This design was run with modified .lib files in place of the original ASAP7 PDK's. Gate delays, capacitances and power were changed (see the excerpt below), so these are not the results of the original ASAP7. The PDK's .lef, .gds and wire RC files are unchanged.

--- src/rtl/ps2_rx.sv ---
// PS/2 device-to-host receiver: synchronizes the raw lines, deframes 11-bit
// frames (start, 8 data LSB-first, odd parity, stop) and queues good bytes in a show-ahead FIFO.
module ps2_rx #(
  parameter int DEPTH   = 8,
  parameter int TIMEOUT = 50000
) (
  input  logic       clk,
  input  logic       rst,
  input  logic       ps2_clk,
  input  logic       ps2_data,
  input  logic       rd_en,
  output logic [7:0] code,
  output logic       valid,
  output logic       frame_err,
  output logic       overflow
);
  localparam int AW = $clog2(DEPTH);
  localparam int TW = $clog2(TIMEOUT + 1);

  typedef enum logic [1:0] {IDLE, DATA, PARITY, STOP} state_t;

  logic [1:0]    clk_sync, dat_sync;
  logic          clk_prev;
  logic          fall, bit_in;

  state_t        state;
  logic [2:0]    bit_cnt;
  logic [7:0]    shreg;
  logic          par_bit;
  logic [TW-1:0] to_cnt;
  logic          push;

  logic [7:0]    mem [DEPTH];
  logic [AW-1:0] wr_ptr, rd_ptr;
  logic [AW:0]   count;
  logic          full, do_pop, do_push;

  // Lines idle high, so the synchronizers and edge history reset to 1 to
  // avoid a phantom falling edge right after reset.
  always_ff @(posedge clk) begin
    if (rst) begin
      clk_sync <= 2'b11;
      dat_sync <= 2'b11;
      clk_prev <= 1'b1;
    end else begin
      clk_sync <= {clk_sync[0], ps2_clk};
      dat_sync <= {dat_sync[0], ps2_data};
      clk_prev <= clk_sync[1];
    end
  end

  assign fall   = clk_prev & ~clk_sync[1];
  assign bit_in = dat_sync[1];

  always_ff @(posedge clk) begin
    if (rst) begin
      state     <= IDLE;
      bit_cnt   <= '0;
      shreg     <= '0;
      par_bit   <= 1'b0;
      to_cnt    <= '0;
      push      <= 1'b0;
      frame_err <= 1'b0;
    end else begin
      push      <= 1'b0;
      frame_err <= 1'b0;

      if (state == IDLE || fall) begin
        to_cnt <= '0;
      end else if (to_cnt == TW'(TIMEOUT - 1)) begin
        state     <= IDLE;
        shreg     <= '0;
        to_cnt    <= '0;
        frame_err <= 1'b1;
      end else begin
        to_cnt <= to_cnt + TW'(1);
      end

      if (fall) begin
        case (state)
          IDLE: if (!bit_in) begin
            state   <= DATA;
            bit_cnt <= '0;
          end
          DATA: begin
            shreg   <= {bit_in, shreg[7:1]};
            bit_cnt <= bit_cnt + 3'd1;
            if (bit_cnt == 3'd7) state <= PARITY;
          end
          PARITY: begin
            par_bit <= bit_in;
            state   <= STOP;
          end
          STOP: begin
            state <= IDLE;
            if ((^{shreg, par_bit}) && bit_in) push      <= 1'b1;
            else                               frame_err <= 1'b1;
          end
          default: state <= IDLE;
        endcase
      end
    end
  end

  assign valid   = (count != '0);
  assign full    = (count == (AW+1)'(DEPTH));
  assign do_pop  = rd_en && valid;
  assign do_push = push && (!full || do_pop);
  assign code    = valid ? mem[rd_ptr] : 8'h00;

  always_ff @(posedge clk) begin
    if (!rst && do_push) mem[wr_ptr] <= shreg;
  end

  always_ff @(posedge clk) begin
    if (rst) begin
      wr_ptr   <= '0;
      rd_ptr   <= '0;
      count    <= '0;
      overflow <= 1'b0;
    end else begin
      if (do_push) wr_ptr <= wr_ptr + AW'(1);
      if (do_pop)  rd_ptr <= rd_ptr + AW'(1);
      case ({do_push, do_pop})
        2'b10:   count <= count + (AW+1)'(1);
        2'b01:   count <= count - (AW+1)'(1);
        default: count <= count;
      endcase
      if (push && !do_push) overflow <= 1'b1;
    end
  end
endmodule

--- config.mk ---
export PLATFORM = asap7
export DESIGN_NAME = ps2_rx
export DESIGN_NICKNAME = d
export VERILOG_FILES = /design/src/rtl/ps2_rx.sv
export SDC_FILE = /design/constraint.sdc
export NUM_CORES = 1
export LEC_CHECK = 0
export ABC_AREA = 1
export BUFFER_PORTS_ARGS = -buffer_cell BUFx2_ASAP7_75t_R
export CAP_MARGIN = 20
export CORE_MARGIN = 3
export CORE_UTILIZATION = 60
export CORNER = TC
export CTS_CLUSTER_DIAMETER = 40
export DETAILED_ROUTE_END_ITERATION = 6
export PLACE_DENSITY_LB_ADDON = 0.05
export SLEW_MARGIN = 25
export SYNTH_ARGS = -nofsm -noshare
export SYNTH_HDL_FRONTEND = slang
export SYNTH_SLANG_ARGS = --single-unit
export TC_NLDM_LIB_FILES = /design/modified/asap7sc7p5t_AO_RVT_TT_nldm_211120.lib /design/modified/asap7sc7p5t_INVBUF_RVT_TT_nldm_220122.lib /design/modified/asap7sc7p5t_OA_RVT_TT_nldm_211120.lib /design/modified/asap7sc7p5t_SIMPLE_RVT_TT_nldm_211120.lib /design/modified/asap7sc7p5t_SEQ_RVT_TT_nldm_220123.lib
--- constraint.sdc ---
# times in ps, capacitances in fF
create_clock -name clk -period 335 [get_ports clk]
set_input_delay 33.5 -clock clk [delete_from_list [all_inputs] [get_ports clk]]
set_output_delay 33.5 -clock clk [all_outputs]
set_load 1 [all_outputs]
--- asap7_excerpts/config.mk ---
# From asap7/config.mk (excerpt)
# A value set with ?= is a default, which the design's own settings replace.
export DONT_USE_CELLS          = *x1p*_ASAP7* *xp*_ASAP7*
export DONT_USE_CELLS          += SDF* ICG*
export MIN_ROUTING_LAYER       ?= M2
export MIN_CLK_ROUTING_LAYER   ?= M4
export MAX_ROUTING_LAYER       ?= M7
--- asap7_excerpts/tech.lef ---
# From asap7/lef/asap7_tech_1x_201209.lef (excerpt)
LAYER M1
  TYPE ROUTING ;
  DIRECTION VERTICAL ;
  PITCH 0.036 ;
  WIDTH 0.018 ;
END M1
LAYER M2
  TYPE ROUTING ;
  DIRECTION HORIZONTAL ;
  WIDTH 0.018 ;
  PITCH 0.045 0.036 ;
END M2
LAYER M3
  TYPE ROUTING ;
  DIRECTION VERTICAL ;
  PITCH 0.036 ;
  WIDTH 0.018 ;
END M3
LAYER M4
  TYPE ROUTING ;
  DIRECTION HORIZONTAL ;
  PITCH 0.048 ;
  WIDTH 0.024 ;
END M4
LAYER M5
  TYPE ROUTING ;
  DIRECTION VERTICAL ;
  PITCH 0.048 ;
  WIDTH 0.024 ;
END M5
LAYER M6
  TYPE ROUTING ;
  DIRECTION HORIZONTAL ;
  PITCH 0.064 ;
  WIDTH 0.032 ;
END M6
LAYER M7
  TYPE ROUTING ;
  DIRECTION VERTICAL ;
  PITCH 0.064 ;
  WIDTH 0.032 ;
  TYPE ROUTING ;
  DIRECTION VERTICAL ;
END M7
# From asap7/lef/asap7sc7p5t_28_R_1x_220121a.lef (excerpt)
SITE asap7sc7p5t
  CLASS CORE ;
  SIZE 0.054 BY 0.270 ;
END asap7sc7p5t
--- asap7_excerpts/setRC.tcl ---
# From asap7/setRC.tcl (excerpt)
# Resistance in kohm and capacitance in fF, per um of wire. Final timing uses extracted values instead.
set_layer_rc -layer M2 -resistance 4.62311E-02 -capacitance 1.84542E-01
set_layer_rc -layer M3 -resistance 3.63251E-02 -capacitance 1.53955E-01
set_layer_rc -layer M4 -resistance 2.03083E-02 -capacitance 1.89434E-01
set_layer_rc -layer M5 -resistance 1.93005E-02 -capacitance 1.71593E-01
set_layer_rc -layer M6 -resistance 1.18619E-02 -capacitance 1.76146E-01
set_layer_rc -layer M7 -resistance 1.25311E-02 -capacitance 1.47030E-01
set_wire_rc -signal -resistance 3.23151E-02 -capacitance 1.73323E-01
set_wire_rc -clock -resistance 5.13971E-02 -capacitance 1.44549E-01
--- asap7_excerpts/modified/cells.lib ---
/* modified .lib (not the original values) */
/* An excerpt, not the whole library; the values are the modified ones that the flow read. It holds,
   for a selection of cell families, the type with the most total area after synthesis of the first
   run. It also covers part of the worst setup path after synthesis of the first run. Delay tables
   are given for some arcs of that path, cut to the rows and columns near its slews and loads. Of an
   arc's conditions, only those that set its delay on the path are kept. Further tables are
   examples, with their first few index points only. All files have the units and conditions of the
   first. Everything else is left out. */
/* /design/modified/asap7sc7p5t_AO_RVT_TT_nldm_211120.lib (modified) */
library (asap7sc7p5t_AO_RVT_TT_nldm_211120) {
  delay_model : table_lookup;
  capacitive_load_unit (1,ff);
  leakage_power_unit : "1pW";
  time_unit : "1ps";
  voltage_unit : "1V";
  nom_voltage : 0.7;
  lu_table_template (delay_template_7x7_x1) {
    variable_1 : input_net_transition;
    variable_2 : total_output_net_capacitance;
  }
  power_lut_template (power_template_7x7_x1) {
    variable_1 : input_transition_time;
    variable_2 : total_output_net_capacitance;
  }
  cell (AO21x1_ASAP7_75t_R) {
    area : 0.08748;
    leakage_power () {
      value : 106.773;
    }
    pin (Y) {
      direction : output;
      function : "(A1 * A2) + (B)";
      max_capacitance : 46.08;
      timing () {
        related_pin : "A1";
        timing_sense : positive_unate;
        timing_type : combinational;
        cell_rise (delay_template_7x7_x1) {
          index_1 ("10, 20, 40");
          index_2 ("2.88, 5.76");
          values ( \
            "18.5263, 26.3572", \
            "19.9337, 27.7675", \
            "22.2226, 30.1215" \
          );
        }
      }
      internal_power () {
        related_pin : "B";
        when : "(!A1 * !A2)";
        rise_power (power_template_7x7_x1) {
          index_1 ("5, 10");
          index_2 ("0.72, 1.44");
          values ( \
            "0.132404, 0.137715", \
            "0.126955, 0.131965" \
          );
        }
      }
    }
    pin (A1) {
      direction : input;
      capacitance : 0.66167;
      rise_capacitance : 0.66167;
      fall_capacitance : 0.6515;
    }
    pin (A2) {
      direction : input;
      capacitance : 0.678324;
      rise_capacitance : 0.678324;
      fall_capacitance : 0.677836;
    }
    pin (B) {
      direction : input;
      capacitance : 0.679177;
      rise_capacitance : 0.671767;
      fall_capacitance : 0.679177;
    }
  }
}
/* /design/modified/asap7sc7p5t_INVBUF_RVT_TT_nldm_220122.lib (modified) */
library (asap7sc7p5t_INVBUF_RVT_TT_nldm_211120) {
  lu_table_template (delay_template_7x7_x1) {
    variable_1 : input_net_transition;
    variable_2 : total_output_net_capacitance;
  }
  cell (BUFx2_ASAP7_75t_R) {
    area : 0.0729;
    leakage_power () {
      value : 80.4913;
    }
    pin (Y) {
      direction : output;
      function : "A";
      max_capacitance : 92.16;
      timing () {
        related_pin : "A";
        timing_sense : positive_unate;
        timing_type : combinational;
        cell_rise (delay_template_7x7_x1) {
          index_1 ("5, 10");
          index_2 ("1.44, 2.88, 5.76");
          values ( \
            "12.1688, 14.5512, 18.8445", \
            "13.4461, 15.7785, 20.1504" \
          );
        }
      }
    }
    pin (A) {
      direction : input;
      capacitance : 0.560993;
      rise_capacitance : 0.560993;
      fall_capacitance : 0.560941;
    }
  }
  cell (INVx1_ASAP7_75t_R) {
    area : 0.04374;
    leakage_power () {
      value : 31.7185;
    }
    pin (Y) {
      direction : output;
      function : "!A";
      max_capacitance : 46.08;
    }
    pin (A) {
      direction : input;
      capacitance : 0.830704;
      rise_capacitance : 0.830704;
      fall_capacitance : 0.830327;
    }
  }
  cell (INVx2_ASAP7_75t_R) {
    area : 0.05832;
    pin (Y) {
      direction : output;
      function : "!A";
      max_capacitance : 92.16;
      timing () {
        related_pin : "A";
        timing_sense : negative_unate;
        timing_type : combinational;
        cell_rise (delay_template_7x7_x1) {
          index_1 ("10, 20, 40");
          index_2 ("1.44, 2.88");
          values ( \
            "5.96113, 8.05493", \
            "7.9709, 10.6698", \
            "10.7056, 14.4601" \
          );
        }
      }
    }
    pin (A) {
      direction : input;
      capacitance : 1.59837;
      rise_capacitance : 1.59837;
      fall_capacitance : 1.59676;
    }
  }
}
/* /design/modified/asap7sc7p5t_OA_RVT_TT_nldm_211120.lib (modified) */
library (asap7sc7p5t_OA_RVT_TT_nldm_211120) {
  lu_table_template (delay_template_7x7_x1) {
    variable_1 : input_net_transition;
    variable_2 : total_output_net_capacitance;
  }
  cell (OA21x2_ASAP7_75t_R) {
    area : 0.10206;
    pin (Y) {
      direction : output;
      function : "(A1 * B) + (A2 * B)";
      max_capacitance : 92.16;
      timing () {
        related_pin : "A1";
        timing_sense : positive_unate;
        timing_type : combinational;
        cell_rise (delay_template_7x7_x1) {
          index_1 ("5, 10, 20");
          index_2 ("1.44, 2.88");
          values ( \
            "15.1451, 17.7931", \
            "16.2372, 18.8834", \
            "18.614, 21.2201" \
          );
        }
      }
    }
    pin (A1) {
      direction : input;
      capacitance : 0.554684;
      rise_capacitance : 0.547145;
      fall_capacitance : 0.554684;
    }
    pin (A2) {
      direction : input;
      capacitance : 0.584891;
      rise_capacitance : 0.583924;
      fall_capacitance : 0.584891;
    }
    pin (B) {
      direction : input;
      capacitance : 0.572654;
      rise_capacitance : 0.572654;
      fall_capacitance : 0.565111;
    }
  }
  cell (OAI21x1_ASAP7_75t_R) {
    area : 0.11664;
    leakage_power () {
      value : 112.068;
    }
    pin (Y) {
      direction : output;
      function : "(!A1 * !A2) + (!B)";
      max_capacitance : 46.08;
    }
    pin (A1) {
      direction : input;
      capacitance : 1.1124;
      rise_capacitance : 1.1124;
      fall_capacitance : 1.09705;
    }
    pin (A2) {
      direction : input;
      capacitance : 0.952497;
      rise_capacitance : 0.952497;
      fall_capacitance : 0.952422;
    }
    pin (B) {
      direction : input;
      capacitance : 1.25069;
      rise_capacitance : 1.24855;
      fall_capacitance : 1.25069;
    }
  }
}
/* /design/modified/asap7sc7p5t_SIMPLE_RVT_TT_nldm_211120.lib (modified) */
library (asap7sc7p5t_SIMPLE_RVT_TT_nldm_211120) {
  lu_table_template (delay_template_7x7_x1) {
    variable_1 : input_net_transition;
    variable_2 : total_output_net_capacitance;
  }
  power_lut_template (power_template_7x7_x1) {
    variable_1 : input_transition_time;
    variable_2 : total_output_net_capacitance;
  }
  cell (AND2x2_ASAP7_75t_R) {
    area : 0.08748;
    pin (Y) {
      direction : output;
      function : "(A * B)";
      max_capacitance : 92.16;
      timing () {
        related_pin : "A";
        timing_sense : positive_unate;
        timing_type : combinational;
        cell_rise (delay_template_7x7_x1) {
          index_1 ("40, 80");
          index_2 ("1.44, 2.88");
          values ( \
            "25.118, 28.523", \
            "30.239, 33.7899" \
          );
        }
      }
    }
    pin (A) {
      direction : input;
      capacitance : 0.604158;
      rise_capacitance : 0.604158;
      fall_capacitance : 0.587629;
    }
    pin (B) {
      direction : input;
      capacitance : 0.657902;
      rise_capacitance : 0.657531;
      fall_capacitance : 0.657902;
    }
  }
  cell (AND3x1_ASAP7_75t_R) {
    area : 0.08748;
    leakage_power () {
      value : 59.4484;
    }
    pin (Y) {
      direction : output;
      function : "(A * B * C)";
      max_capacitance : 46.08;
    }
    pin (A) {
      direction : input;
      capacitance : 0.737194;
      rise_capacitance : 0.736378;
      fall_capacitance : 0.737194;
    }
    pin (B) {
      direction : input;
      capacitance : 0.691269;
      rise_capacitance : 0.691269;
      fall_capacitance : 0.676376;
    }
    pin (C) {
      direction : input;
      capacitance : 0.690362;
      rise_capacitance : 0.690362;
      fall_capacitance : 0.674096;
    }
  }
  cell (FAx1_ASAP7_75t_R) {
    area : 0.20412;
    leakage_power () {
      value : 250.383;
    }
    pin (CON) {
      direction : output;
      function : "(!A * !B) + (!A * !CI) + (!B * !CI)";
      max_capacitance : 46.08;
      timing () {
        related_pin : "CI";
        timing_sense : negative_unate;
        timing_type : combinational;
        when : "(!A * B)";
        cell_rise (delay_template_7x7_x1) {
          index_1 ("20, 40");
          index_2 ("1.44, 2.88");
          values ( \
            "32.7506, 45.6494", \
            "40.2098, 53.1147" \
          );
        }
      }
    }
    pin (SN) {
      direction : output;
      function : "(A * B * !CI) + (A * !B * CI) + (!A * B * CI) + (!A * !B * !CI)";
      max_capacitance : 46.08;
    }
    pin (A) {
      direction : input;
      capacitance : 1.8635;
      rise_capacitance : 1.85976;
      fall_capacitance : 1.8635;
    }
    pin (B) {
      direction : input;
      capacitance : 2.03664;
      rise_capacitance : 2.03578;
      fall_capacitance : 2.03664;
    }
    pin (CI) {
      direction : input;
      capacitance : 1.52435;
      rise_capacitance : 1.52215;
      fall_capacitance : 1.52435;
    }
  }
  cell (NAND2x1_ASAP7_75t_R) {
    area : 0.08748;
    leakage_power () {
      value : 83.9367;
    }
    pin (Y) {
      direction : output;
      function : "(!A) + (!B)";
      max_capacitance : 46.08;
      internal_power () {
        related_pin : "B";
        rise_power (power_template_7x7_x1) {
          index_1 ("5, 10");
          index_2 ("0.72, 1.44");
          values ( \
            "0.149299, 0.155238", \
            "0.143426, 0.148079" \
          );
        }
      }
    }
    pin (A) {
      direction : input;
      capacitance : 1.0793;
      rise_capacitance : 1.0793;
      fall_capacitance : 1.03983;
    }
    pin (B) {
      direction : input;
      capacitance : 1.07946;
      rise_capacitance : 1.07784;
      fall_capacitance : 1.07946;
    }
  }
  cell (NAND3x1_ASAP7_75t_R) {
    area : 0.16038;
    pin (Y) {
      direction : output;
      function : "(!A) + (!B) + (!C)";
      max_capacitance : 46.08;
      timing () {
        related_pin : "A";
        timing_sense : negative_unate;
        timing_type : combinational;
        cell_fall (delay_template_7x7_x1) {
          index_1 ("40, 80");
          index_2 ("1.44, 2.88, 5.76");
          values ( \
            "11.7981, 15.9855, 22.5655", \
            "14.5741, 20.3148, 29.1245" \
          );
        }
      }
    }
    pin (A) {
      direction : input;
      capacitance : 1.41;
      rise_capacitance : 1.40881;
      fall_capacitance : 1.41;
    }
    pin (B) {
      direction : input;
      capacitance : 1.37376;
      rise_capacitance : 1.37376;
      fall_capacitance : 1.31582;
    }
    pin (C) {
      direction : input;
      capacitance : 1.31672;
      rise_capacitance : 1.31672;
      fall_capacitance : 1.2533;
    }
  }
  cell (NOR2x1_ASAP7_75t_R) {
    area : 0.08748;
    leakage_power () {
      value : 88.6278;
    }
    pin (Y) {
      direction : output;
      function : "(!A * !B)";
      max_capacitance : 46.08;
      timing () {
        related_pin : "B";
        timing_sense : negative_unate;
        timing_type : combinational;
        cell_fall (delay_template_7x7_x1) {
          index_1 ("20, 40");
          index_2 ("1.44, 2.88, 5.76");
          values ( \
            "12.9057, 17.2843, 25.4901", \
            "17.0297, 22.7977, 31.6626" \
          );
        }
      }
    }
    pin (A) {
      direction : input;
      capacitance : 1.37186;
      rise_capacitance : 1.32033;
      fall_capacitance : 1.37186;
    }
    pin (B) {
      direction : input;
      capacitance : 1.39354;
      rise_capacitance : 1.39354;
      fall_capacitance : 1.39015;
    }
  }
  cell (OR3x1_ASAP7_75t_R) {
    area : 0.08748;
    leakage_power () {
      value : 105.702;
    }
    pin (Y) {
      direction : output;
      function : "(A) + (B) + (C)";
      max_capacitance : 46.08;
      timing () {
        related_pin : "A";
        timing_sense : positive_unate;
        timing_type : combinational;
        cell_rise (delay_template_7x7_x1) {
          index_1 ("5, 10, 20");
          index_2 ("0.72, 1.44");
          values ( \
            "15.6995, 19.3107", \
            "17.6769, 21.2812", \
            "21.0694, 24.6824" \
          );
        }
      }
    }
    pin (A) {
      direction : input;
      capacitance : 0.597424;
      rise_capacitance : 0.597424;
      fall_capacitance : 0.595306;
    }
    pin (B) {
      direction : input;
      capacitance : 0.558593;
      rise_capacitance : 0.54716;
      fall_capacitance : 0.558593;
    }
    pin (C) {
      direction : input;
      capacitance : 0.558881;
      rise_capacitance : 0.546383;
      fall_capacitance : 0.558881;
    }
  }
  cell (XOR2x2_ASAP7_75t_R) {
    area : 0.16038;
    leakage_power () {
      value : 148.363;
    }
    pin (Y) {
      direction : output;
      function : "(A * !B) + (!A * B)";
      max_capacitance : 92.16;
      timing () {
        related_pin : "A";
        timing_sense : positive_unate;
        timing_type : combinational;
        when : "!B";
        cell_rise (delay_template_7x7_x1) {
          index_1 ("5, 10, 20");
          index_2 ("1.44, 2.88, 5.76");
          values ( \
            "21.5015, 25.1481, 31.3977", \
            "22.6275, 26.2716, 32.5211", \
            "24.7153, 28.3424, 34.5701" \
          );
        }
      }
    }
    pin (A) {
      direction : input;
      capacitance : 1.17867;
      rise_capacitance : 1.07411;
      fall_capacitance : 1.17867;
    }
    pin (B) {
      direction : input;
      capacitance : 1.2442;
      rise_capacitance : 1.2442;
      fall_capacitance : 1.23435;
    }
  }
}
/* /design/modified/asap7sc7p5t_SEQ_RVT_TT_nldm_220123.lib (modified) */
library (asap7sc7p5t_SEQ_RVT_TT_nldm_220123) {
  lu_table_template (delay_template_7x7) {
    variable_1 : input_net_transition;
    variable_2 : total_output_net_capacitance;
  }
  power_lut_template (passive_power_template_7x1) {
    variable_1 : input_transition_time;
  }
  cell (DFFHQNx1_ASAP7_75t_R) {
    area : 0.2916;
    leakage_power () {
      value : 271.09;
    }
    pin (QN) {
      direction : output;
      function : "IQN";
      max_capacitance : 46.08;
      timing () {
        related_pin : "CLK";
        timing_sense : non_unate;
        timing_type : rising_edge;
        cell_rise (delay_template_7x7) {
          index_1 ("5, 10");
          index_2 ("1.44, 2.88, 5.76");
          values ( \
            "48.653, 56.1132, 68.6223", \
            "50.2803, 57.7421, 70.2496" \
          );
        }
      }
    }
    pin (CLK) {
      direction : input;
      capacitance : 0.636146;
      rise_capacitance : 0.635786;
      fall_capacitance : 0.636146;
      internal_power () {
        when : "(!D * !QN)";
        fall_power (passive_power_template_7x1) {
          index_1 ("5, 10");
          values ( \
            "0.711558, 0.707302" \
          );
        }
      }
    }
    pin (D) {
      direction : input;
      capacitance : 0.748821;
      rise_capacitance : 0.748821;
      fall_capacitance : 0.744646;
    }
    ff (IQN,IQNN) {
      clocked_on : "CLK";
      next_state : "!D";
    }
  }
}
The following results are with the modified .lib, not the original.
# [Cells and area after synthesis of the first run, for the excerpt's cell types]
[synth_cells_by_type] cell="DFFHQNx1" count=115 total_area_um2=33.534
[synth_cells_by_type] cell="AO21x1" count=116 total_area_um2=10.148
[synth_cells_by_type] cell="NAND2x1" count=86 total_area_um2=7.523
[synth_cells_by_type] cell="OAI21x1" count=43 total_area_um2=5.016
[synth_cells_by_type] cell="OA21x2" count=37 total_area_um2=3.776
[synth_cells_by_type] cell="INVx1" count=69 total_area_um2=3.018
[synth_cells_by_type] cell="NAND3x1" count=17 total_area_um2=2.726
[synth_cells_by_type] cell="BUFx2" count=25 total_area_um2=1.822
[synth_cells_by_type] cell="NOR2x1" count=18 total_area_um2=1.575
[synth_cells_by_type] cell="XOR2x2" count=8 total_area_um2=1.283
[synth_cells_by_type] cell="OR3x1" count=14 total_area_um2=1.225
[synth_cells_by_type] cell="AND3x1" count=11 total_area_um2=0.962
[synth_cells_by_type] cell="AND2x2" count=7 total_area_um2=0.612
[synth_cells_by_type] cell="FAx1" count=2 total_area_um2=0.408
[synth_cells_by_type] cell="INVx2" count=3 total_area_um2=0.175
[synth_cells_by_type] cell="other types (15)" count=70 total_area_um2=9.200
[synth_cells_by_type] cell="total" count=641 total_area_um2=83.004

# [Slew, load and delay along the worst setup path after synthesis of the first run]
# Ideal clock, no wire load.
[synth_launch] path_kind="reg2reg" launch_clock_arrival_ps=0.0
[synth_arcs] cell="DFFHQNx1" arc="CLK -> QN" edges="rise -> rise" input_slew_ps=0.0 fanout=3 load_fF=4.59 cell_delay_ps=61.9
[synth_arcs] cell="NAND3x1" arc="A -> Y" edges="rise -> fall" input_slew_ps=48.1 fanout=1 load_fF=1.60 cell_delay_ps=12.8
[synth_arcs] cell="INVx2" arc="A -> Y" edges="fall -> rise" input_slew_ps=16.5 fanout=4 load_fF=2.72 cell_delay_ps=9.5
[synth_arcs] cell="AO21x1" arc="A1 -> Y" edges="rise -> rise" input_slew_ps=11.3 fanout=5 load_fF=5.69 cell_delay_ps=26.4
[synth_arcs] cell="NOR2x1" arc="B -> Y" edges="rise -> fall" input_slew_ps=36.5 fanout=2 load_fF=2.35 cell_delay_ps=19.8
[synth_arcs] cell="FAx1" arc="CI -> CON" edges="fall -> rise" input_slew_ps=21.3 fanout=1 load_fF=1.52 cell_delay_ps=34.0
[synth_arcs] cell="FAx1" arc="CI -> CON" edges="rise -> fall" input_slew_ps=53.8 fanout=2 load_fF=2.15 cell_delay_ps=42.3
[synth_arcs] cell="FAx1" arc="CON -> SN" edges="fall -> rise" input_slew_ps=53.2 fanout=1 load_fF=0.60 cell_delay_ps=26.0
[synth_arcs] cell="AND2x2" arc="A -> Y" edges="rise -> rise" input_slew_ps=42.6 fanout=1 load_fF=0.55 cell_delay_ps=23.3
[synth_arcs] cell="OA21x2" arc="A1 -> Y" edges="rise -> rise" input_slew_ps=8.3 fanout=1 load_fF=0.75 cell_delay_ps=14.6
[synth_capture] t_arrival_ps=270.6 required_ps=321.1 path_slack_ps=50.5

The following results are with the modified .lib, not the original.
==> results of run 1 <==
==> power groups by stage <==
stage	Combinational [mW]	Clock, mW	Sequential [mW]
2_1_floorplan	0.240	0	0.563
3_3_place_gp	0.298	0	0.562
3_5_place_dp	0.302	0	0.563
4_1_cts	0.303	0.409	0.552
5_1_grt	0.315	0.423	0.552
6_report	0.297	0.405	0.552
==> routing by layer <==
layer,GRT usage (%),routed length [um]
M7,0,0
M2,12.1,577
M4,1.55,77
M6,0,0
M3,10.4,663
M5,1.53,22
==> sequential cells by signal (all words and copies together), names as in the netlist, named ones only <==
| register | flops |
|---|---|
| wr_ptr | 3 |
| shreg | 8 |
| clk_sync | 2 |
| clk_prev | 1 |
| to_cnt | 16 |
| state | 2 |
| count | 4 |
| rd_ptr | 3 |
| dat_sync | 2 |
| bit_cnt | 3 |
| overflow | 1 |
| par_bit | 1 |
| push | 1 |
| frame_err | 1 |
| mem | 64 |
==> Yosys cell counts (all sizes together), types with 7 or more instances <==
cell type / number / area (um2)
AND2: 7 / 0.612
AND3: 11 / 0.962
AO21: 117 / 10.2
AOI21: 31 / 3.62
BUF: 32 / 3.02
DFFHQN: 115 / 33.5
INV: 73 / 3.27
NAND2: 92 / 8.40
NAND3: 17 / 2.73
NOR2: 25 / 2.60
OA21: 37 / 3.78
OAI21: 43 / 5.02
OR3: 14 / 1.22
XOR2: 8 / 1.28
==> final cells by class <==
cell class              instances  area [um2]
repair buffers                 21        1.59
clock buffers                  25        4.65
well taps                      84        2.45
fillers                       743        44.2
inverters                      73        3.27
multi-input cells             421        43.2
flip-flops and latches        115        33.5
==> cell families after synthesis <==
family          synth area share, %
simple gates                   21.7
xor+xnor                       1.93
buf+inv                        7.57
flops                          40.4
fa+ha+maj                     0.492
compound gates                 27.9
==> worst max-delay path by stage <==
stage / startpoint / end / slack [ps] / cells after the start
detailed placement: count[2]$_SDFFE_PP0P_ / count[2]$_SDFFE_PP0P_ / 32 / 8
global placement: count[2]$_SDFFE_PP0P_ / count[2]$_SDFFE_PP0P_ / 44 / 8
CTS: count[2]$_SDFFE_PP0P_ / count[3]$_SDFFE_PP0P_ / 29 / 11
floorplan: count[2]$_SDFFE_PP0P_ / count[2]$_SDFFE_PP0P_ / 51 / 8
finish: count[2]$_SDFFE_PP0P_ / count[3]$_SDFFE_PP0P_ / 28 / 11
global route: count[2]$_SDFFE_PP0P_ / count[3]$_SDFFE_PP0P_ / 17 / 11
==> through the flow <==
step,setup slack (ps),util (%)
floorplan,50.5,-
global placement,43.7,63.1
detailed placement,32.2,63.1
CTS,29.2,66.7
global route,17.2,66.7
finish,27.9,66.7
==> critical path, delay by kind of cell, from the launching register on <==
family | cells | cell delay (ps)
adder cells (fa/ha/maj) | 2 | 80
AND/OR/NAND/NOR | 4 | 66
flip-flops | 1 | 65
AO/OA/AOI/OAI | 2 | 45
buffers and inverters | 3 | 33
==> flow_summary.ini, run 1 <==
[sta]
tightest_slew_ps = 104
drv_slew = 0
finalSetupTns_ps = 0
final_hold_viol_count = 0
skew_ps = 8.21
fin_hold_ws_ps = 7.33
slew_headroom_pct = 67.5
clock.fmax_mhz = 3260
rsz0062_at_grt = no
min_period_ps = 307
fin_crit_sh_pct = 91.7
setup_viol = 0

[placed_design]
dpl_cell_area_um2 = 83.9
numPortBuffers = 15
globalplace.congestion = 0.534
dp_cells = 712
dp_hpwl_um = 974

[min_path]
min_path_cells = 2
min_path_type = input port to flip-flop
min_to = state[0]$_SDFF_PP0_
min_from = rst

[power_and_ir_drop]
irDropWorstVdd_v = 0.00634
leakagePower_nw = 76.3
swShare_pct = 29.4
p_clk_share_pct = 32.3
power.internal_uw = 885
p_sw_uw = 369
total_power_mw = 1.25
p_per_area_nw_per_um2 = 14100
share_comb_of_total_power_pct = 23.7
p_seq_share_pct = 44.0

[synth]
synthFlopType = DFFHQNx1
synth_nets = 648
synth.distinct_cells = 30
ys_seq_area_share_pct = 40.4
syn-cell-area_um2 = 83.0
async_reset_ff_share_pct = 0
synthCells = 641
synth_warnings = 1
syn_area_per_cell_um2 = 0.129
ys_seq_elements = 115

[die]
num_rows = 42
die_w_um = 17.8
dieHeight_um = 17.8
core-area_um2 = 133
ios = 16
start_util_pct = 62.5
die-area_um2 = 315

[drt]
drc = 0
vias = 5152
ant_nets = 0
wire_per_inst_um = 1.81
drt_iter0_drc = 90
via_per_inst = 6.97
drt_pass1_iterations = 4
wl_um = 1340

[cells_and_area]
syn2layout_area_growth_pct = 6.83
finalInstanceArea_um2 = 88.7
drive_gt1_share_pct = 18.3
final_common_cell = AO21x1
finalNetCount = 656
final_cells = 739
antenna_cells = 0
layout_common_cells = 116 x AO21x1, 115 x DFFHQNx1, 86 x NAND2x1

[worst_setup_path]
cp_slowest_cell = DFFHQNx1
worst-setup-path-type = flip-flop to flip-flop
crit_required_ps = 382
reg2reg_slack_ps = 28
cp.arrival_ps = 354
critPathCaptureType = flip-flop
reg2regPathDepth = 11
r2r_start = count[2]$_SDFFE_PP0P_
path_cells = NAND3x1 > INVx2 > AO21x1 > NOR2x1 > FAx1 > FAx1 > INVx1 > NAND3x1 > AO21x1 > NAND3x1 > INVx1
worst_setup_path_start_kind = flip-flop
crit_top_cell = NAND3x1
path_max_fanout = 5
cp_slowest_stage_delay_ps = 65
r2r-end = count[3]$_SDFFE_PP0P_

[cts]
clkSinkCount = 115
cts_max_level = 4
ctsResizeCount = 0
cts_buffer_depth = 2
clock-root-buffer = BUFx4
clock_latency_ps = 61
hold_buffers = 2
post-cts-setup-buffers = 0
cts_tree = built
cts_inserted_buffers = 17
cts.clk_slew.worst_paths_ps = 10

[global_routing]
grt_pass1_vias = 4783
grt.total_usage_pct = 5.27
gr-total-overflow = 0
grt_pass1_wl_um = 2260
grt_max_degree = 34

[flow_run]
cap_violations = 0

[outcome]
status = finished, final reports clean
(Power assumes the default switching activity.)
==> run 2: changes to the inputs <==
--- a/config.mk
+++ b/config.mk
@@ -6,13 +6,14 @@
 export NUM_CORES = 1
 export LEC_CHECK = 0
 export ABC_AREA = 1
-export BUFFER_PORTS_ARGS = -buffer_cell BUFx2_ASAP7_75t_R
+export BUFFER_PORTS_ARGS = -buffer_cell BUFx4_ASAP7_75t_R
 export CAP_MARGIN = 20
 export CORE_MARGIN = 3
 export CORE_UTILIZATION = 60
 export CORNER = TC
 export CTS_CLUSTER_DIAMETER = 40
 export DETAILED_ROUTE_END_ITERATION = 6
+export HOLD_SLACK_MARGIN = 10.0
 export PLACE_DENSITY_LB_ADDON = 0.05
 export SLEW_MARGIN = 25
 export SYNTH_ARGS = -nofsm -noshare
The following results are with the modified .lib, not the original.
==> flow_summary.ini, run 2 (synthesized netlist as in run 1, its figures left out) <==
[placed_design]
dp_hpwl_um = 977
numPortBuffers = 15
globalplace.congestion = 0.530
dp_cells = 712

[global_routing]
grt_pass1_wl_um = 2270
grt.total_usage_pct = 5.31
grt_max_degree = 34
grt_pass1_vias = 4927
gr-total-overflow = 0

[drt]
wire_per_inst_um = 1.82
wl_m3_um = 665
drt_iter0_drc = 140
vias = 5194
wl_m4_um = 72
drt_pass1_iterations = 3
wl_m2_um = 595
ant_nets = 0
wl_um = 1360
via_per_inst = 6.95
drc = 0

[worst_setup_path]
crit_required_ps = 383
worst_setup_path_start_kind = flip-flop
cp.arrival_ps = 349
cp_slowest_cell = DFFHQNx1
crit_top_cell = NAND3x1
path_cells = NAND3x1 > INVx2 > AO21x1 > NOR2x1 > FAx1 > FAx1 > INVx1 > NAND3x1 > AO21x1 > NAND3x1 > INVx1
worst-setup-path-type = flip-flop to flip-flop
path_max_fanout = 5
critPathCaptureType = flip-flop
cp_slowest_stage_delay_ps = 65

[die]
die-area_um2 = 315
num_rows = 42
die_w_um = 17.8
start_util_pct = 62.5
dieHeight_um = 17.8
core-area_um2 = 133
ios = 16

[sta]
min_period_ps = 301
final_hold_viol_count = 0
finalSetupTns_ps = 0
fin_hold_ws_ps = 14.0
drv_slew = 0
fin_crit_sh_pct = 89.8
clock.fmax_mhz = 3320
tightest_slew_ps = 106
slew_headroom_pct = 67.0
rsz0062_at_grt = no
skew_ps = 5.02
setup_viol = 0

[cts]
cts_max_level = 4
ctsResizeCount = 0
cts_buffer_depth = 2
clkSinkCount = 115
cts_tree = built
clock-root-buffer = BUFx4
clock_latency_ps = 59
cts_inserted_buffers = 17
cts.clk_slew.worst_paths_ps = 11

[cells_and_area]
final_common_cell = AO21x1
antenna_cells = 0
syn2layout_area_growth_pct = 9.24
reg.largest.list = mem: 64 flops, to_cnt: 16 flops, shreg: 8 flops
layout_common_cells = 116 x AO21x1, 115 x DFFHQNx1, 86 x NAND2x1
finalNetCount = 657
drive_gt1_share_pct = 19.3
largest_register = mem
final_cells = 747
fillCellCount = 687
largest_reg_flops = 64

[outcome]
status = finished, final reports clean

[flow_run]
cap_violations = 0

[min_path]
min_path_type = input port to flip-flop

[power_and_ir_drop]
p_per_area_nw_per_um2 = 15100
irDropWorstVdd_v = 0.00789
total_power_mw = 1.37
leakagePower_nw = 78.2
## run 2: changes by cell type in the layout (fill, tap and decap cells not counted), sizes merged
cell and change:
INV +7, BUF +1
## run 2: what timing repair did
| action | 4_1_cts | 5_1_grt |
|---|---|---|
| setup buffers | 0 | 0 |
| hold buffers | 3 | 0 |
| endpoints found under the hold margin | 13 | 0 |
## run 2: area by class of cell
class / instances / area, um2 / share of cell area, %
clock buffers: 25 / 5.70 / 6.29
well taps: 84 / 2.45 / 2.70
repair buffers: 22 / 2.10 / 2.32
flip-flops and latches: 115 / 33.5 / 37.0
multi-input cells: 421 / 43.2 / 47.6
clock inverters: 7 / 0.437 / 0.482
inverters: 73 / 3.27 / 3.60
## run 2: per-layer routing
metal	GRT usage, %	share of wire, %
M4	1.81	5.3
M6	0	0
M2	12.1	44
M7	0	0
M3	10.5	49
M5	1.30	1.7
## run 2: where the power goes
group / switching [mW] / internal, mW / leakage (nW)
Combinational: 0.177 / 0.140 / 43.5
Sequential: 0.0140 / 0.537 / 29.4
Clock: 0.205 / 0.293 / 5.40
## run 2: per-stage QoR
stage	setup slack [ps]	utilization, %	area [um2]
after floorplan	50.5	-	83.0
after global placement	43.7	63.5	84.3
after detailed placement	32.4	63.5	84.3
after CTS	33.5	68.2	90.7
after global routing	21.7	68.2	90.7
final	34.2	68.2	90.7
## run 2: worst paths after layout
| path | from | endpoint | slack (ps) | cells past startpoint |
|---|---|---|---|---|
| max | count[2]$_SDFFE_PP0P_ | count[3]$_SDFFE_PP0P_ | 34 | 11 |
| min | rst | state[0]$_SDFF_PP0_ | 14 | 3 |
| max reg2reg | count[2]$_SDFFE_PP0P_ | count[3]$_SDFFE_PP0P_ | 34 | 11 |
| min reg2reg | dat_sync[0]$_SDFF_PP1_ | dat_sync[1]$_SDFF_PP1_ | 39 | 1 |
## run 2: worst max-delay path: cells and delay by family (launching register included)
family          cells  cell delay [ps]
fa+ha+maj           2               79
compound gates      2               45
simple gates        4               65
buf+inv             3               32
flops               1               65
==> run 3: changes to the inputs <==
--- a/config.mk
+++ b/config.mk
@@ -5,7 +5,6 @@
 export SDC_FILE = /design/constraint.sdc
 export NUM_CORES = 1
 export LEC_CHECK = 0
-export ABC_AREA = 1
 export BUFFER_PORTS_ARGS = -buffer_cell BUFx4_ASAP7_75t_R
 export CAP_MARGIN = 20
 export CORE_MARGIN = 3
@@ -13,10 +12,11 @@
 export CORNER = TC
 export CTS_CLUSTER_DIAMETER = 40
 export DETAILED_ROUTE_END_ITERATION = 6
-export HOLD_SLACK_MARGIN = 10.0
+export HOLD_SLACK_MARGIN = 8.0
 export PLACE_DENSITY_LB_ADDON = 0.05
 export SLEW_MARGIN = 25
 export SYNTH_ARGS = -nofsm -noshare
 export SYNTH_HDL_FRONTEND = slang
 export SYNTH_SLANG_ARGS = --single-unit
 export TC_NLDM_LIB_FILES = /design/modified/asap7sc7p5t_AO_RVT_TT_nldm_211120.lib /design/modified/asap7sc7p5t_INVBUF_RVT_TT_nldm_220122.lib /design/modified/asap7sc7p5t_OA_RVT_TT_nldm_211120.lib /design/modified/asap7sc7p5t_SIMPLE_RVT_TT_nldm_211120.lib /design/modified/asap7sc7p5t_SEQ_RVT_TT_nldm_220123.lib
+export TNS_END_PERCENT = 100
The following results are with the modified .lib, not the original.
==> flow_summary.ini, run 3 <==
[die]
core-area_um2 = 131
ios = 16
num_rows = 42
die-area_um2 = 309
die_w_um = 17.6
start_util_pct = 61.5
dieHeight_um = 17.6

[cts]
cts.clk_slew.worst_paths_ps = 12
cts_inserted_buffers = 17
clkSinkCount = 115
cts_buffer_depth = 2
post-cts-setup-buffers = 0
cts_tree = built
ctsResizeCount = 0
cts_max_level = 4
clock-root-buffer = BUFx4
clock_latency_ps = 63

[min_path]
min_path_cells = 3
min_path_type = input port to flip-flop

[worst_setup_path]
path_max_fanout = 64
reg2regPathDepth = 8
cp_slowest_cell = DFFHQNx2
worst-setup-path-type = flip-flop to output port
critPathCaptureType = output port
crit_required_ps = 302
path_buf_inv = 2
cp_num_cells = 5
worst_setup_path_start_kind = flip-flop
cp.arrival_ps = 297
cp_slowest_stage_delay_ps = 55
path_cells = BUFx6f > OA211x2 > OR3x1 > AND3x1 > BUFx4
path_delay_family = simple AND/OR/NAND/NOR gates

[cells_and_area]
reg.largest.list = mem: 64 flops, to_cnt: 16 flops, shreg: 8 flops
syn2layout_area_growth_pct = 11.5
layout_common_cells = 114 x DFFHQNx1, 87 x NAND2x1, 63 x INVx1
drive_gt1_share_pct = 36.7
finalNetCount = 651
final_common_cell = DFFHQNx1
largest_register = mem
antenna_cells = 0
finalInstanceArea_um2 = 89.8
fillCellCount = 688
largest_reg_flops = 64

[synth]
synthTopCellsByCount = 115 x DFFHQNx1, 87 x NAND2x1, 63 x INVx1
ys_seq_elements = 115
synth_most_common_cell = DFFHQNx1
ys_seq_area_share_pct = 41.6
syn_area_per_cell_um2 = 0.130
synth_warnings = 1
synthFlopType = DFFHQNx1
syn-cell-area_um2 = 80.6
synthCells = 622
yosys.area.top_type = DFFHQNx1
synth_top_area_share_pct = 41.6
synthTopCellsByArea = DFFHQNx1 42%, NAND2x1 9.4%, AOI21x1 5.4%
synth_nets = 629
synth.distinct_cells = 32
async_reset_ff_share_pct = 0

[sta]
setup_viol = 0
drv_slew = 0
fin_crit_sh_pct = 98.6
final_hold_viol_count = 0
finalSetupTns_ps = 0
rsz0062_at_grt = no
min_period_ps = 330
tightest_slew_ps = 128
slew_headroom_pct = 60.0
clock.fmax_mhz = 3030
skew_ps = 9.77

[drt]
vias = 5110
ant_nets = 0
wl_um = 1370
drc = 0
wl_m2_um = 530
drt_pass1_iterations = 4
wl_m3_um = 725
drt_iter0_drc = 151
wire_per_inst_um = 1.85
highest_layer = M5
wl_m4_um = 96
via_per_inst = 6.90

[global_routing]
grt_pass1_wl_um = 2290
grt_pass1_vias = 4879
gr-total-overflow = 0
grt.total_usage_pct = 5.72
grt_max_degree = 65

[power_and_ir_drop]
p_clk_share_pct = 36.6
irDropWorstVdd_v = 0.00746
p_sw_uw = 390
share_comb_of_total_power_pct = 22.4
p_seq_share_pct = 41.0
swShare_pct = 29.3
leakagePower_nw = 81.3
power.internal_uw = 941
p_per_area_nw_per_um2 = 14800

[placed_design]
dp_hpwl_um = 962
dpl_cell_area_um2 = 83.6
numPortBuffers = 15
globalplace.congestion = 0.514

[outcome]
status = finished, final reports clean

[flow_run]
cap_violations = 0
-- run 3: changes by cell type in the layout (fill, tap and decap cells not counted), sizes merged, moves of 8 or more --
cell	delta
XNOR2	+9
OR3	+18
BUF	+19
OR2	+15
AND2	+35
AO21	-110
OR4	+11
AND3	+23
NAND3	-16
NOR2	-8
OA211	+37
OAI21	-42
-- run 3: worst paths after layout --
kind / start / to / slack [ps]
worst max-delay path: flip-flop / code[1] / 5
worst min-delay path: ps2_data / dat_sync[0]$_SDFF_PP1_ / 12
worst max register to register: count[1]$_SDFFE_PP0P_ / count[3]$_SDFFE_PP0P_ / 20
worst min register to register: clk_sync[0]$_SDFF_PP1_ / clk_sync[1]$_SDFF_PP1_ / 39
-- run 3: cells by family after synthesis --
group / after synthesis / share of synthesized area [%]
and+or+nand+nor: 254 / 28.6
AOI/OAI and AO/OA: 132 / 19.0
DFF: 115 / 41.6
buffers and inverters: 104 / 7.24
xor gates and xnor gates: 15 / 2.99
adders and majority gates: 2 / 0.507
-- run 3: layout make-up --
| type | count | area [um2] | area share [%] |
|---|---|---|---|
| Multi-Input combinational cell | 403 | 41.2 | 45.9 |
| Sequential cell | 115 | 33.5 | 37.4 |
| Clock buffer | 22 | 4.97 | 5.54 |
| Timing Repair Buffer | 44 | 4.05 | 4.51 |
| Inverter | 63 | 2.76 | 3.07 |
| Tap cell | 84 | 2.45 | 2.73 |
| Clock inverter | 10 | 0.816 | 0.909 |
-- run 3: through the flow --
step	power (mW)	std cells	worst slack (ps)	hold slack (ps)	utilization, %
2_1_floorplan	0.779	622	28.9	41.1	-
3_3_place_gp	0.858	704	29.9	41.5	63.8
3_5_place_dp	0.860	704	24.0	42.2	63.8
4_1_cts	1.34	740	21.6	10.5	68.5
5_1_grt	1.37	741	6.27	9.07	68.5
6_report	1.33	741	4.84	12.3	68.5
-- run 3: worst min-delay path: cells and delay by family --
kind / cells / cell delay (ps)
simple gates: 1 / 25
buf+inv: 2 / 27
-- run 3: timing repair --
item	4_1_cts	5_1_grt
setup endpoints to repair	0	0
endpoints found under the hold margin	12	1
hold buffers	4	1
-- run 3: power by group through the flow --
stage / Clock, mW / Combinational (mW) / Sequential (mW)
floorplan: 0 / 0.220 / 0.559
global placement: 0 / 0.301 / 0.557
detailed placement: 0 / 0.303 / 0.558
CTS: 0.490 / 0.304 / 0.546
global route: 0.505 / 0.316 / 0.545
finish: 0.487 / 0.298 / 0.545
-- run 3: routing by layer --
metal	vias up	track usage, %
M1	2112	-
M2	2798	12.0
M3	180	11.9
M4	20	2.22
M5	0	1.46
M6	0	0
M7	-	0
